### src/rtl/iguana_reg_timeout.sv
// Register-interface timeout guard: forwards register accesses and aborts
// with an error response when the downstream slave stalls for too long.

package iguana_reg_timeout_pkg;

  // Register request payload toward a register slave.
  typedef struct packed {
    logic [31:0] addr;
    logic        write;
    logic [31:0] wdata;
    logic [3:0]  wstrb;
    logic        valid;
  } reg_req_t;

  // Register response payload back to the master.
  typedef struct packed {
    logic [31:0] rdata;
    logic        error;
    logic        ready;
  } reg_rsp_t;

endpackage

module iguana_reg_timeout #(
  parameter type         reg_req_t     = iguana_reg_timeout_pkg::reg_req_t,
  parameter type         reg_rsp_t     = iguana_reg_timeout_pkg::reg_rsp_t,
  parameter int unsigned TimeoutCycles = 256,
  parameter int unsigned HoldoffCycles = 16,
  parameter logic [31:0] ErrData       = 32'hBADC_AB1E
) (
  input  logic       clk_i,
  input  logic       rst_ni,
  input  logic       clr_i,
  input  reg_req_t   reg_req_i,
  output reg_rsp_t   reg_rsp_o,
  output reg_req_t   reg_req_o,
  input  reg_rsp_t   reg_rsp_i,
  output logic       timeout_o,
  output logic [7:0] tmo_count_o
);

  localparam int unsigned CntW     = $clog2(TimeoutCycles + 1);
  localparam int unsigned HoldW    = (HoldoffCycles > 1) ? $clog2(HoldoffCycles) : 1;
  localparam int unsigned CntLast  = TimeoutCycles - 1;
  localparam int unsigned HoldLast = (HoldoffCycles > 0) ? HoldoffCycles - 1 : 0;
  localparam logic [7:0]  CountMax = 8'hFF;

  typedef enum logic [1:0] {
    PASS  = 2'd0,
    ABORT = 2'd1,
    HOLD  = 2'd2
  } state_e;

  state_e           state_q, state_d;
  logic [CntW-1:0]  cnt_q, cnt_d;
  logic [HoldW-1:0] hold_q, hold_d;
  logic [7:0]       tmo_count_q, tmo_count_d;
  logic             stall;

  // A forwarded access that the slave is not accepting this cycle.
  assign stall = reg_req_i.valid && !reg_rsp_i.ready;

  assign tmo_count_o = tmo_count_q;

  // State and counter registers.
  always_ff @(posedge clk_i or negedge rst_ni) begin
    if (!rst_ni) begin
      state_q     <= PASS;
      cnt_q       <= '0;
      hold_q      <= '0;
      tmo_count_q <= '0;
    end else begin
      state_q     <= state_d;
      cnt_q       <= cnt_d;
      hold_q      <= hold_d;
      tmo_count_q <= tmo_count_d;
    end
  end

  // Next state, counters and the muxed request/response paths.
  always_comb begin
    state_d     = state_q;
    cnt_d       = '0;
    hold_d      = '0;
    tmo_count_d = clr_i ? 8'd0 : tmo_count_q;
    reg_req_o   = reg_req_i;
    reg_rsp_o   = reg_rsp_i;
    timeout_o   = 1'b0;

    unique case (state_q)
      PASS: begin
        if (stall) begin
          if (cnt_q == CntW'(CntLast)) begin
            state_d = ABORT;
          end else begin
            cnt_d = cnt_q + CntW'(1);
          end
        end
      end

      ABORT: begin
        // Complete the master's held access with an error; hide it from the slave.
        reg_req_o.valid = 1'b0;
        reg_rsp_o       = '0;
        reg_rsp_o.rdata = ErrData;
        reg_rsp_o.error = 1'b1;
        reg_rsp_o.ready = 1'b1;
        timeout_o       = 1'b1;
        if (tmo_count_d != CountMax) begin
          tmo_count_d = tmo_count_d + 8'd1;
        end
        state_d = (HoldoffCycles > 0) ? HOLD : PASS;
      end

      HOLD: begin
        // Isolate the slave and stall new master requests.
        reg_req_o.valid = 1'b0;
        reg_rsp_o       = '0;
        if (hold_q == HoldW'(HoldLast)) begin
          state_d = PASS;
        end else begin
          hold_d = hold_q + HoldW'(1);
        end
      end

      default: state_d = PASS;
    endcase
  end

endmodule

### config.mk
export PLATFORM = ihp-sg13g2
export DESIGN_NAME = iguana_reg_timeout
export DESIGN_NICKNAME = d
export VERILOG_FILES = /design/src/rtl/iguana_reg_timeout.sv
export SDC_FILE = /design/constraint.sdc
export NUM_CORES = 1
export LEC_CHECK = 0
export ABC_AREA = 1
export ABC_CLOCK_PERIOD_IN_PS = 1200
export BUFFER_PORTS_ARGS = -buffer_cell sg13g2_buf_2
export CAP_MARGIN = 20
export CELL_PAD_IN_SITES_DETAIL_PLACEMENT = 1
export CELL_PAD_IN_SITES_GLOBAL_PLACEMENT = 2
export CORE_MARGIN = 20
export CORE_UTILIZATION = 16
export DETAILED_ROUTE_END_ITERATION = 8
export PLACE_DENSITY = 0.86
export SLEW_MARGIN = 0
export SYNTH_ARGS = -nofsm -noshare
export SYNTH_HDL_FRONTEND = slang
export SYNTH_SLANG_ARGS = --single-unit
### constraint.sdc
create_clock -name clk_i -period 1.2 [get_ports clk_i]
set_clock_uncertainty 0.05 [all_clocks]
set_input_delay 0.06 -clock clk_i [delete_from_list [all_inputs] [get_ports clk_i]]
set_output_delay 0.06 -clock clk_i [all_outputs]
set_load 0.01 [all_outputs]
### Word level (Yosys, flattened, before mapping)

Index checks and enable logic that the tools add are counted.

| word-level totals | value |
|---|---|
| register bits after elaboration | 23 |
| input port bits | 107 |
| output and inout bits | 113 |
| word-level logic and storage cells | 35 |

| cells by class | value |
|---|---|
| $add $sub $neg | 3 |
| equality and inequality tests | 8 |
| multiplexer cells | 15 |
| reductions and logical operators | 5 |

Operators with widths:

| cell | count |
|---|---|
| $pmux 34 s2 | 1 |
| $mux 9 | 3 |
| $mux 8 | 3 |
| $add 9x1->9 const B | 1 |
| $eq 9x8->1 const B | 1 |
| $add 8x1->8 const B | 1 |
| $mux 4 | 2 |
| $ne 8x8->1 const B | 1 |
| $mux 2 | 3 |
| $ne 2x2->1 const B | 3 |
| $pmux 2 s3 | 1 |
| $add 4x1->4 const B | 1 |
| $eq 4x4->1 const B | 1 |
| $reduce_and 3->1 | 1 |
| $eq 2x1->1 const B | 1 |
| $eq 2x2->1 const B | 1 |
| $logic_not 2->1 | 1 |
| $mux 1 | 2 |
| $reduce_or 2->1 | 1 |
| $logic_and 1x1->1 | 1 |
| $logic_not 1->1 | 1 |

### Longest topological paths before layout

Gate-level depths: netlist of run 1.

| logic depth | value |
|---|---|
| word-level depth | 4 |
| depth in mapped cells | 7 |
| mapped depth without buffers | 7 |

### Worst setup path after synthesis of run 1

Ideal clock, no wire load.

| path | value |
|---|---|
| path type | reg-to-reg |
| start point | register tmo_count_q[1], in the netlist tmo_count_o[1] |
| end point | register tmo_count_q[2], in the netlist tmo_count_o[2] |
| library setup time | 0.128 ns |
| arrival time | 0.719 ns |
| data required time | 1.022 ns |
| slack | 0.303 ns |
| stages on the path, launching flop included | 7 |
| path buffers | 0 |
| period minus slack after synthesis | 0.897 ns |
| path through | dfrbpq_1 > nand3_1 > nor2_1 > nand2_1 > nor2_2 > nand2_2 > o21ai_1 |

| between the ends | value |
|---|---|
| cells in the longest elaborated chain, start to end | 4 |
| elaborated cells between the ends (all ways) | 5 |
| those cells by class | add/sub (1); eq/ne (1); mux (3) |

RTL lines:

| item | line | source |
|---|---|---|
| from (decl) | 57 | `logic [7:0] tmo_count_q, tmo_count_d;` |
| from (signal assigned) | 76 | `tmo_count_q <= tmo_count_d;` |
| $mux 8 (*) | 85 | `tmo_count_d = clr_i ? 8'd0 : tmo_count_q;` |
| $add 8x1->8 / $ne 8x8->1 (equally long branches) | 110, 109 |  |
| $mux 8 (*) | 109 | `if (tmo_count_d != CountMax) begin` |
| $mux 8 (*) | 90 | `unique case (state_q)` |
| net tmo_count_d[2] | 57 |  |

The timed path passes the listed nets; every way through them passes the cells marked *.
A chain may end at the register's enable or synchronous reset.

==> results.md, run 1 <==
GRT:
- After global routing the overflow that remains totals 0.
- Entering global routing, the biggest net connects 9 pins.
- The initial antenna violation count is 0.
- The number of global-route vias before repair is ~1600.
- In the global route stage, Metal3 resource usage came out at 0.0556.
- For this run, global-route usage on Metal2 was measured as 0.0747.
- The global-route wire length before repair is ~11000 um.
- For this run, global-route usage on Metal4 was measured as 0.00340.
- Across every metal layer, demand over resource in global routing totals 0.0328.
- The peak-usage layer in the global routing report is Metal2.

Synth:
- The number of warning messages in the yosys log is 1.
- Synthesis inferred 23 register bits.
- The cell area after synthesis is 2880 um^2.
- The count of distinct cell types in the synthesized netlist is 23.
- Averaged over all synthesized cells, the footprint is around 12 um^2.
- The cell count after synthesis is 242.
- For this run, the register share of the synthesized area comes to 0.391.
- The net count of the mapped netlist is around 350.

Clock tree:
- The number of clock buffers inserted by TritonCTS is 5.
- Clock-pin slew was measured on the worst setup and hold paths at 50 ps.
- The cell sitting at the root of the clock tree is a buf_4.
- The CTS tree is built.
- No sink is reached through more buffers than the 2 on the longest clock path.
- The later pin in the worst-skew pair is clocked with a latency of about 190 ps.
- The clock net sink count is 23.
- The number of H-tree levels is 2.

STA:
- The highest attainable clock frequency is between 900 and 1000 MHz.
- In the finished design, the share of the clock period the worst path needs comes to 0.909.
- The final setup TNS is 0 ps.
- The number of max-fanout violations in the final report is 0.
- The worst slew margin relative to its limit is 0.909.
- The max-slew violation count is 0.
- The final hold violation count is 0.
- The worst-margin pin slew is approximately 230 ps.
- Setup repair after global routing left no endpoint under its margin.
- The count of endpoints failing setup in the final report is 0.
- The final critical-path required period is around 1100 ps.

Critical path:
- The nature of the critical path startpoint is a register.
- Together, buffers and inverters on the worst path number 4.
- The longest individual stage delay on the worst path is about 210 ps.
- The worst register-to-register path ends at tmo_count_o[3].
- The highest net fanout along the worst path is 8.
- The endpoint arrival time on the critical path is ~980 ps.
- The critical path goes through inv_1 > nor2_2 > buf_4 > buf_8 > a21oi_1 > buf_2.
- The required time of the critical path is about 1100 ps.
- The slowest cell on the critical path is dfrbpq_1.
- The cell type group with the largest total delay on the critical path is buffers and inverters.
- The worst register-to-register path begins at state_q[1].
- The worst setup path is captured at a primary output.
- For flop-to-flop paths, the worst setup slack is between 150 and 200 ps.
- The worst register-to-register path has a depth of 8.
- The type of the setup path with the least slack is reg -> out.

Power:
- For this design the ratio of total power to cell area is about 470 nW/um^2.
- The worst-case IR drop observed on VDD is around 4.4 mV.
- The leakage power figure is ~0.85 uW.

Final layout:
- The top cell types in the final layout, fill and taps aside, are buf_2 (82), inv_1 (34), a21oi_1 (25).
- The net count of the finished layout is approximately 380.
- The most common cell after layout, fill and taps aside is buf_2.
- Compared with the post-synthesis result, the final layout area differs by 14.9%.
- The antenna diode count is 0.
- The fraction of final layout cells sized beyond drive strength 1 is 0.394.
- The finished cells cover 3310 um^2.

Routing:
- The number of DRC markers after the initial detailed-route iteration is 37.
- The number of optimization iterations in the first detailed-route pass is 4.
- The total number of vias is roughly 1500.
- The DRC violation count after routing is 0.
- The detail-routed net length per standard cell is approximately 28 um.
- After detailed routing, the total wire length is ~7400 um.
- The antenna violation net count after detailed routing is 0.
- The vias per cell is 5.46.

Hold path:
- The path class of the tightest hold or removal check is in -> async.

Floorplanning:
- The floorplan step defined a core boundary enclosing 17200 um^2.
- The die is between 150 and 200 um wide.
- The initial cell density of the core is 0.168.
- The cell row count is 34.
- The flow inserted 0 tap cells.
- From bottom edge to top edge, the die measures 174 um.
- The boundary pin count is 220.
- The die area is between 30000 and 40000 um^2.

Flow run:
- The number of max-cap violations is 0.

Placement:
- The half-perimeter wire length after detailed placement is about 6400 um.
- The port buffer count is 81.
- The area of placed instances is ~3200 um^2.
- The placer's final routability congestion estimate is roughly 0.56.

Outcome:
- The run finished with clean final reports.
-- layer usage --
| layer | share of wire | vias up | wire, um |
|---|---|---|---|
| Metal1 | - | 750 | - |
| Metal2 | 0.52 | 687 | 3860 |
| Metal3 | 0.46 | 32 | 3400 |
| Metal4 | 0.024 | 0 | 177 |
| Metal5 | 0 | - | 0 |
-- cells by family (layout without fill, tap and decap cells) --
logic type      count (synthesis)  count (layout)  synth area share
xor+xnor                        3               3            0.0151
compound gates                 34              34             0.109
flops                          23              23             0.391
buf+inv                       109             136             0.254
simple gates                   73              73             0.232
-- sequential cells by signal, summed over array words and instances (netlist names) --
signal       count
tmo_count_o      8
state_q          2
hold_q           4
cnt_q            9
-- worst max path at each step --
stage / from / endpoint / slack, ps / cells past startpoint
after floorplan: tmo_count_o[1] / tmo_count_o[2] / 300 / 6
after global placement: state_q[1] / reg_rsp_o[10] / 200 / 6
after detailed placement: state_q[1] / reg_rsp_o[25] / 130 / 6
after CTS: state_q[1] / reg_rsp_o[25] / 40 / 6
after global routing: state_q[1] / reg_rsp_o[5] / 6 / 6
final: state_q[1] / reg_rsp_o[25] / 110 / 6
-- stage by stage --
step	power, uW	instances	setup slack (ps)	utilization	hold WS [ps]
detailed placement	1260	262	131	0.186	70.0
global route	1630	269	6.10	0.192	45.0
finish	1560	269	110	0.192	40.5
CTS	1580	268	36.2	0.192	45.3
floorplan	1200	242	303	-	107
global placement	1250	262	203	0.186	70.0
-- synth_stat cells --
cell type / instances / area [um^2]
a21o_1: 1 / 12.7
a21oi_1: 25 / 227
a22oi_1: 1 / 10.8
and2_1: 1 / 9.07
buf_1: 74 / 537
dfrbpq_1: 23 / 1130
inv_1: 33 / 180
inv_2: 2 / 14.5
nand2_1: 15 / 109
nand2_2: 4 / 43.5
nand2b_2: 1 / 14.5
nand3_1: 3 / 27.2
nand4_1: 2 / 21.8
nor2_1: 15 / 109
nor2_2: 1 / 10.9
nor2b_1: 18 / 163
nor2b_2: 2 / 25.4
nor3_1: 7 / 63.5
nor3_2: 3 / 49.0
nor4_2: 1 / 21.8
o21ai_1: 7 / 63.5
xnor2_1: 1 / 14.5
xor2_1: 2 / 29.0
-- repair_timing --
item / in CTS / in global routing
gates cloned: 0 / 0
hold buffers: 0 / 0
setup endpoints to repair: 14 / 14
gates resized for setup: 4 / 1
setup buffers: 0 / 1
-- worst reg2reg max path: stages, from the launching register on --
cell and delay [ps]:
dfrbpq_1 200, inv_1 70, nand2_2 60, buf_1 120, nor3_2 150, nand2_2 90, nor2b_2 80, o21ai_1 70
nand2_1 30
-- cell type report --
type                       instances  area [um^2]
clock buffer                       5         72.6
clock inverter                     1         5.44
fill                            1358        13900
inverter                          35          194
multi-input combinational        110         1030
sequential                        23         1130
timing repair buffer              95          885
-- power breakdown --
part	switching, uW	internal (uW)
clock network	165	156
registers	3.38	1040
logic	97.7	99.2
total	266	1300
Power figures use the tool's default switching activity.
==> run 2, diff against run 1 <==
- ABC_AREA: 1 -> not set
- CORE_UTILIZATION: 16 -> 17
- PLACE_DENSITY: 0.86 -> 0.87
==> results.md, run 2 <==
Outcome:
- The flow ran to the end, and the final reports show no timing, DRC or antenna violations.

Final layout:
- The number of nets in the layout is 397 (+5.3%).
- The fraction of final layout cells sized beyond drive strength 1 is 0.353 (-0.0411).
- The non-filler instance count after layout was 289 (+7.4%).
- Leaving out fill and tap cells, the most frequent cell in the layout is buf_2.
- The number of flip-flops in the largest register is 9 (unchanged).
- The antenna diode count was 0 (unchanged).
- The layout-stage area growth over the synthesis result is 14.0%.
- Counting flops per register, the top entry is cnt_q.
- Leaving out fill and tap cells, the most frequent cells in the layout are buf_2 (89), a21oi_1 (47), inv_1 (30).

Synth:
- The number of warning messages in the yosys log is 1 (unchanged).
- The commonest cells after synthesis are buf_1 (76), a21oi_1 (47), inv_1 (30).
- The post-synthesis sequential area ratio is 0.365 (-0.0260).
- Ranked by total cell area, the synthesized netlist is headed by dfrbpq_1 (36%), buf_1 (18%), a21oi_1 (14%).
- For this run, the leading register cell type out of synthesis is dfrbpq_1.
- Of all cell types, the one taking the most synthesized area is dfrbpq_1.
- The net count of the mapped netlist is 364 (+4.3%).
- The area fraction of the dominant cell type after synthesis came to 0.365 (-0.0260).
- The mean post-synth cell area was 12.0 um^2 (+0.86%).
- The count of distinct cell types in the synthesized netlist was 24 (+4.3%).
- The number of flip-flops and latches in the synthesized netlist came to 23 (unchanged).
- The cell area after synthesis was 3090 um^2 (+7.1%).
- The cell count after synthesis was 257 (+6.2%).
- In the post-synthesis netlist, the cell with the most instances is buf_1.

Placement:
- The half-perimeter wire length after detailed placement is 6850 um (+6.5%).
- The placer's final routability congestion estimate is 0.547 (-2.2%).
- The port buffer count is 81 (unchanged).
- The pre-CTS setup slack was 89.4 ps (-41.5 ps).
- The number of instances in the placed design is 280 (+6.9%).

STA:
- The max-slew violation count is 0 (unchanged).
- The post-route worst hold slack was 30.7 ps (-9.82 ps).
- The number of max-fanout violations in the final report is 0 (unchanged).
- The final critical-path required period came to 1080 ps (-6.83 ps).
- The ratio of final minimum period to clock period is 0.903 (-0.00569).
- The count of endpoints failing setup in the final report was 0 (unchanged).
- The worst slew margin relative to its limit is 0.912 (+0.00283).
- The worst-margin pin slew is 220 ps (-7.10 ps).
- The final worst-path setup slack is 116 ps (+6.83 ps).
- Setup repair after global routing left no endpoint under its margin.
- The final setup TNS is 0 ps (unchanged).
- The highest attainable clock frequency is 923 MHz (+0.63%).
- The final hold violation count is 0 (unchanged).

GRT:
- The Metal3 track demand over resource in global routing is 0.0551 (-0.000565).
- The pin count of the biggest net entering global routing is 9 (unchanged).
- The initial antenna violation count came to 0 (unchanged).
- The Metal4 layer usage reported by global route is 0.00295 (-0.000454).
- The Metal2 routing resource usage after global routing was 0.0817 (+0.00697).
- In this run the most used layer during global routing was Metal2.
- The number of global-route vias before repair is 1748 (+11%).
- The aggregate global routing overflow is 0 (unchanged).
- The global-route wire length before repair is 12100 um (+8.2%).
- The all-layer global routing usage is 0.0341 (+0.00127).

Floorplanning:
- The cell row count is 34 (unchanged).
- The boundary pin count is 220 (unchanged).
- The number of tap cells added at floorplan came to 0 (unchanged).
- The die area is 30500 um^2 (+0.63%).
- The overall die height came to 175 um (+0.31%).
- The horizontal extent of the die is 175 um (+0.31%).
- The initial cell density of the core is 0.179 (+0.0113).
- The placeable core region came to 17300 um^2 (+0.36%).

Clock tree:
- The number of clock buffers inserted by TritonCTS came to 5 (unchanged).
- The number of H-tree levels is 2 (unchanged).
- The clock net sink count is 23 (unchanged).
- The CTS clock-pin slew for the worst setup and hold paths was 40 ps (about the same).
- The clock network latency to the later pin of the worst-skew pair is 190 ps (about the same).
- In this run the clock root is driven by a buf_4.
- TritonCTS built the clock tree.
- The number of buffers on the longest clock path came to 2 (unchanged).

Routing:
- The length of routed Metal4 wiring is 157 um (-11%).
- The Metal2 wire length is 4360 um (+13%).
- The vias per cell is 5.49 (+0.62%).
- The aggregate routed wire length is 7960 um (+6.9%).
- The antenna violation net count after detailed routing is 0 (unchanged).
- The Metal3 layer wire length in the routed design is 3440 um (+1.3%).
- The number of DRC markers after the initial detailed-route iteration came to 39 (+5.4%).
- The DRC violation count after routing was 0 (unchanged).
- The number of optimization iterations in the first detailed-route pass is 4 (unchanged).
- The detail-routed net length per standard cell came to 27.5 um (-0.48%).
- The total number of vias is 1588 (+8.1%).

Critical path:
- The sort of element at the end of the critical path is a primary output.
- The slowest stage of the critical path belongs to the cell dfrbpq_2.
- The endpoint arrival time on the critical path is 970 ps (about the same).
- The flop-to-flop setup slack was 140 ps (-30 ps).
- The depth of the worst register-to-register path came to 5 (-3).
- The nature of the critical path startpoint is a register.
- The longest individual stage delay on the worst path is 220 ps (about the same).
- The required time of the critical path is 1090 ps (about the same).
- The critical path in this run is classified as reg -> out.
- The capture point of the worst reg-to-reg path is tmo_count_o[6].
- The critical path goes through buf_4 > buf_2 > buf_2 > a21oi_1 > buf_2.
- Grouping stages by cell kind, the critical path spends the most delay in buffers and inverters.
- The highest net fanout along the worst path is 8 (unchanged).
- The startpoint of the worst register-to-register path is state_q[0].
- In this design, the critical path's most frequently occurring cell is buf_2.
- The number of buffer and inverter instances along the worst setup path is 4 (unchanged).

Power:
- The leakage power figure is 0.840 uW (-1.2%).
- The net switching power of the design is 252 uW (-5.1%).
- The combinational share of power was 0.109 (-0.017).
- The internal portion of total power is 1280 uW (-1.3%).
- The switching share of power is 0.165 (-0.00544).
- The power density over the cells is 435 nW/um^2 (-7.7%).
- The part of the power in registers is 0.678 (+0.010).
- The clock power share came to 0.213 (+0.007).
- The maximum resistive drop on vdd came to 7.59 mV (+71%).

Hold path:
- The worst hold path terminates at state_q[0].
- The tightest min-delay check is of the in -> reg type.
- The startpoint of the most critical hold path is reg_req_i[0].
- The worst hold path passes through 3 cells.

Flow run:
- The number of max-cap violations is 0 (unchanged).
-- run 2: cell types whose count changed after synthesis, moves of 3 or more --
| cell | previous run | this run |
|---|---|---|
| nand2_2 | 4 | 0 |
| nand2_1 | 15 | 7 |
| nand3_1 | 3 | 6 |
| o21ai_1 | 7 | 4 |
| and2_1 | 1 | 14 |
| nor3_1 | 7 | 3 |
| a21oi_1 | 25 | 47 |
| xnor2_1 | 1 | 7 |
| nor2b_1 | 18 | 3 |
| inv_1 | 33 | 30 |
-- run 2: area by class of cell --
class                   instances  area, um^2
fillers                      1348       13800
clock buffers                   5        72.6
multi-input cells             126        1210
inverters                      30         165
repair buffers                104         933
flip-flops and latches         23        1130
clock inverters                 1        5.44
-- run 2: per-layer routing --
layer,vias to the layer above,part of all wire
Metal1,834,-
Metal2,718,0.55
Metal3,36,0.43
Metal4,0,0.020
Metal5,-,0
-- run 2: worst reg2reg max path, stage delays in order (launching register included) --
cell	delay [ps]
dfrbpq_2	210
buf_1	90
nand3b_1	170
nor3_2	200
and4_1	210
nor3_2	30
-- run 2: what timing repair did --
action                     4_1_cts  5_1_grt
pin swaps                        0        0
resized for setup                5        8
setup endpoints to repair       23       28
cloned                           0        0
hold endpoints to repair         1        0
setup buffers                    0        3
hold buffers                     1        0
-- run 2: worst max-delay path by stage --
stage / startpoint / slack [ps] / cells after the start / end
finish: state_q[1] / 120 / 5 / reg_rsp_o[13]
global route: state_q[1] / 30 / 5 / reg_rsp_o[22]
CTS: state_q[0] / 10 / 6 / reg_req_o[0]
detailed placement: state_q[1] / 90 / 5 / reg_rsp_o[13]
global placement: state_q[1] / 120 / 5 / reg_rsp_o[20]
floorplan: state_q[1] / 220 / 5 / tmo_count_o[6]
-- run 2: logic make-up (layout without fill, tap and decap cells) --
| group | count (synthesis) | count (layout) | synth area share |
|---|---|---|---|
| XOR/XNOR | 11 | 11 | 0.0517 |
| buffers and inverters | 108 | 140 | 0.242 |
| AND/OR/NAND/NOR | 62 | 62 | 0.183 |
| flip-flops | 23 | 23 | 0.365 |
| AO/OA/AOI/OAI | 53 | 53 | 0.158 |
-- run 2: per-stage QoR --
| stage | power (uW) | utilization | instance area (um^2) |
|---|---|---|---|
| finish | 1530 | 0.204 | 3520 |
| global placement | 1210 | 0.196 | 3380 |
| CTS | 1540 | 0.201 | 3480 |
| floorplan | 1180 | - | 3090 |
| global route | 1580 | 0.204 | 3520 |
| detailed placement | 1220 | 0.196 | 3380 |
-- run 2: power groups by stage --
stage	clock network (uW)	logic, uW	registers [uW]
3_3_place_gp	0	163	1050
2_1_floorplan	0	132	1050
3_5_place_dp	0	168	1050
6_report	326	167	1040
4_1_cts	331	170	1040
5_1_grt	362	185	1040
==> run 3, diff against run 2 <==
- BUFFER_PORTS_ARGS: -buffer_cell sg13g2_buf_2 -> -buffer_cell sg13g2_buf_4
- CELL_PAD_IN_SITES_DETAIL_PLACEMENT: 1 -> not set
- CELL_PAD_IN_SITES_GLOBAL_PLACEMENT: 2 -> not set
- CORE_UTILIZATION: 17 -> 37
- PLACE_DENSITY: 0.87 -> 0.89
==> results.md, run 3 (synthesis gave the netlist of run 2 again) <==
Outcome:
- The flow ran to the end, and the final reports show no timing, DRC or antenna violations.

Critical path:
- The endpoint arrival time on the critical path is 980 ps (about the same).
- The longest individual stage delay on the worst path is 220 ps (about the same).
- The required time of the critical path came to 1090 ps (about the same).
- STA classifies the critical path endpoint as a primary output.
- The kind of cell with the highest combined delay along the critical path is buffers and inverters.
- The worst setup path is of the reg -> out kind.
- The nature of the critical path startpoint is a register.
- The slowest cell on the critical path is dfrbpq_2.
- The number of buffer and inverter instances along the worst setup path is 3 (-1).
- Walking the worst path, the cells encountered are inv_1 > nor2_1 > buf_1 > a21o_1 > buf_4.
- The highest net fanout along the worst path was 7 (-1).

Clock tree:
- The number of buffers on the longest clock path is 2 (unchanged).
- The clock net sink count came to 23 (unchanged).
- The number of clock buffers inserted by TritonCTS came to 5 (unchanged).
- The CTS tree is built.
- The clock root buffer is buf_4.
- The number of H-tree levels came to 2 (unchanged).
- The CTS clock-pin slew for the worst setup and hold paths is 40 ps (about the same).
- The clock network latency to the later pin of the worst-skew pair is 190 ps (about the same).

Final layout:
- The number of flip-flops in the largest register is 9 (unchanged).
- Leaving out fill and tap cells, the most frequent cell in the layout is buf_4.
- The final core utilization is 0.502 (+0.298).
- From synthesis to final layout, the design area changed by 28.3%.
- The number of nets in the layout is 396 (-0.25%).
- The count of filler cells inserted in the layout came to 460 (-66%).
- The area occupied by registers is 1130 um^2 (-0.16%).
- The fraction of final layout cells sized beyond drive strength 1 came to 0.347 (-0.00572).
- The multi-input combinational cell area was 1230 um^2 (+1.2%).
- The finished layout cell area is 3960 um^2 (+13%).
- cnt_q holds more flip-flops than any other register.
- The antenna diode count is 0 (unchanged).
- The library cells used most frequently in the layout, excluding fill and tap cells, are buf_4 (87), a21oi_1 (47), inv_1 (31).

Flow run:
- The number of max-cap violations came to 0 (unchanged).

STA:
- The worst-margin pin slew is 327 ps (+107 ps).
- Setup repair after global routing left no endpoint under its margin.
- The max-slew violation count is 0 (unchanged).
- The ratio of final minimum period to clock period is 0.906 (+0.00292).
- The count of endpoints failing setup in the final report is 0 (unchanged).
- The final critical-path required period came to 1090 ps (+3.50 ps).
- The final setup TNS is 0 ps (unchanged).
- The final hold violation count is 0 (unchanged).
- The highest attainable clock frequency is 920 MHz (-0.32%).
- The number of max-fanout violations in the final report is 0 (unchanged).
- The worst slew margin relative to its limit is 0.870 (-0.0427).
- The post-route worst hold slack is 25.9 ps (-4.81 ps).

Routing:
- The number of optimization iterations in the first detailed-route pass is 4 (unchanged).
- The length of routed Metal4 wiring was 284 um (+81%).
- The vias per cell is 5.52 (+0.47%).
- The DRC violation count after routing is 0 (unchanged).
- The antenna violation net count after detailed routing is 0 (unchanged).
- The Metal2 wire length was 4270 um (-1.9%).
- The Metal3 layer wire length in the routed design was 3020 um (-12%).
- The detail-routed net length per standard cell is 26.3 um (-4.4%).
- The total number of vias was 1590 (+0.13%).
- The highest layer touched by signal routing is Metal4.
- The aggregate routed wire length is 7580 um (-4.8%).
- The number of DRC markers after the initial detailed-route iteration is 48 (+23%).

Placement:
- The port buffer count is 81 (unchanged).
- The half-perimeter wire length after detailed placement is 6660 um (-2.8%).
- The placer's final routability congestion estimate was 0.537 (-1.8%).
- The area of placed instances is 3840 um^2 (+13%).

Floorplanning:
- The die area is 17300 um^2 (-44%).
- The initial cell density of the core was 0.392 (+0.213).
- The boundary pin count came to 220 (unchanged).
- The horizontal extent of the die was 131 um (-25%).
- The number of tap cells added at floorplan is 0 (unchanged).
- The cell row count is 23 (-32%).
- The placeable core region is 7890 um^2 (-54%).
- The overall die height is 131 um (-25%).

GRT:
- The number of global-route vias before repair is 1611 (-7.8%).
- The initial antenna violation count is 0 (unchanged).
- The pin count of the biggest net entering global routing is 9 (unchanged).
- The global-route wire length before repair is 11200 um (-6.9%).
- The all-layer global routing usage was 0.0592 (+0.0251).
- The aggregate global routing overflow was 0 (unchanged).

Power:
- The part of the power in registers is 0.664 (-0.014).
- The internal portion of total power is 1330 uW (+4.1%).
- The clock power share was 0.195 (-0.018).
- The power density over the cells is 396 nW/um^2 (-9.1%).
- The leakage power figure is 0.276 uW (-67%).
- The switching share of power is 0.151 (-0.0140).
- The maximum resistive drop on vdd is 2.66 mV (-65%).
- The combinational share of power is 0.142 (+0.033).
- The net switching power of the design is 236 uW (-6.4%).

Hold path:
- The worst hold path class is in -> async.
-- run 3: routing by layer --
layer | GRT usage | up-vias
Metal1 | - | 830
Metal3 | 0.0837 | 56
Metal2 | 0.152 | 704
Metal4 | 0.0111 | 0
Metal5 | 0 | -
-- run 3: worst paths after layout --
check	endpoint	startpoint	slack, ps	cells past startpoint
max in group asynchronous	cnt_q[1]	rst_ni	800	2
min reg2reg	state_q[0]	cnt_q[8]	210	1
max	reg_rsp_o[24]	state_q[0]	110	5
min	hold_q[3]	rst_ni	30	1
max reg2reg	tmo_count_o[6]	state_q[1]	110	4
min in group clk_i	reg_req_o[22]	reg_req_i[22]	70	0
-- run 3: timing repair --
item / 4_1_cts / 5_1_grt
setup endpoints to repair: 16 / 26
hold buffers: 1 / 0
setup buffers: 0 / 0
resized for setup: 2 / 7
endpoints found under the hold margin: 3 / 0
-- run 3: per-stage QoR --
stage,total power (uW),std cells,worst slack (ps)
floorplan,1180,257,216
global placement,1270,281,163
detailed placement,1270,281,102
CTS,1580,288,12.5
global route,1620,288,24.8
finish,1570,288,113
-- run 3: power groups by stage --
stage | Sequential (uW) | Clock, uW | Combinational, uW
finish | 1040 | 305 | 222
CTS | 1040 | 315 | 224
floorplan | 1050 | 0 | 132
global route | 1040 | 341 | 238
detailed placement | 1050 | 0 | 221
global placement | 1050 | 0 | 216
-- run 3: worst reg2reg max path: stages (launching register included) --
cell and delay (ps):
dfrbpq_1 220, nand3b_1 240, nor3_2 210, and4_1 220, nor3_2 40
-- run 3: area by class of cell --
type                    count  area share
clock buffers               5      0.0183
inverters                  30      0.0412
clock inverters             1     0.00137
repair buffers            103       0.344
multi-input cells         126       0.310
flip-flops and latches     23       0.285
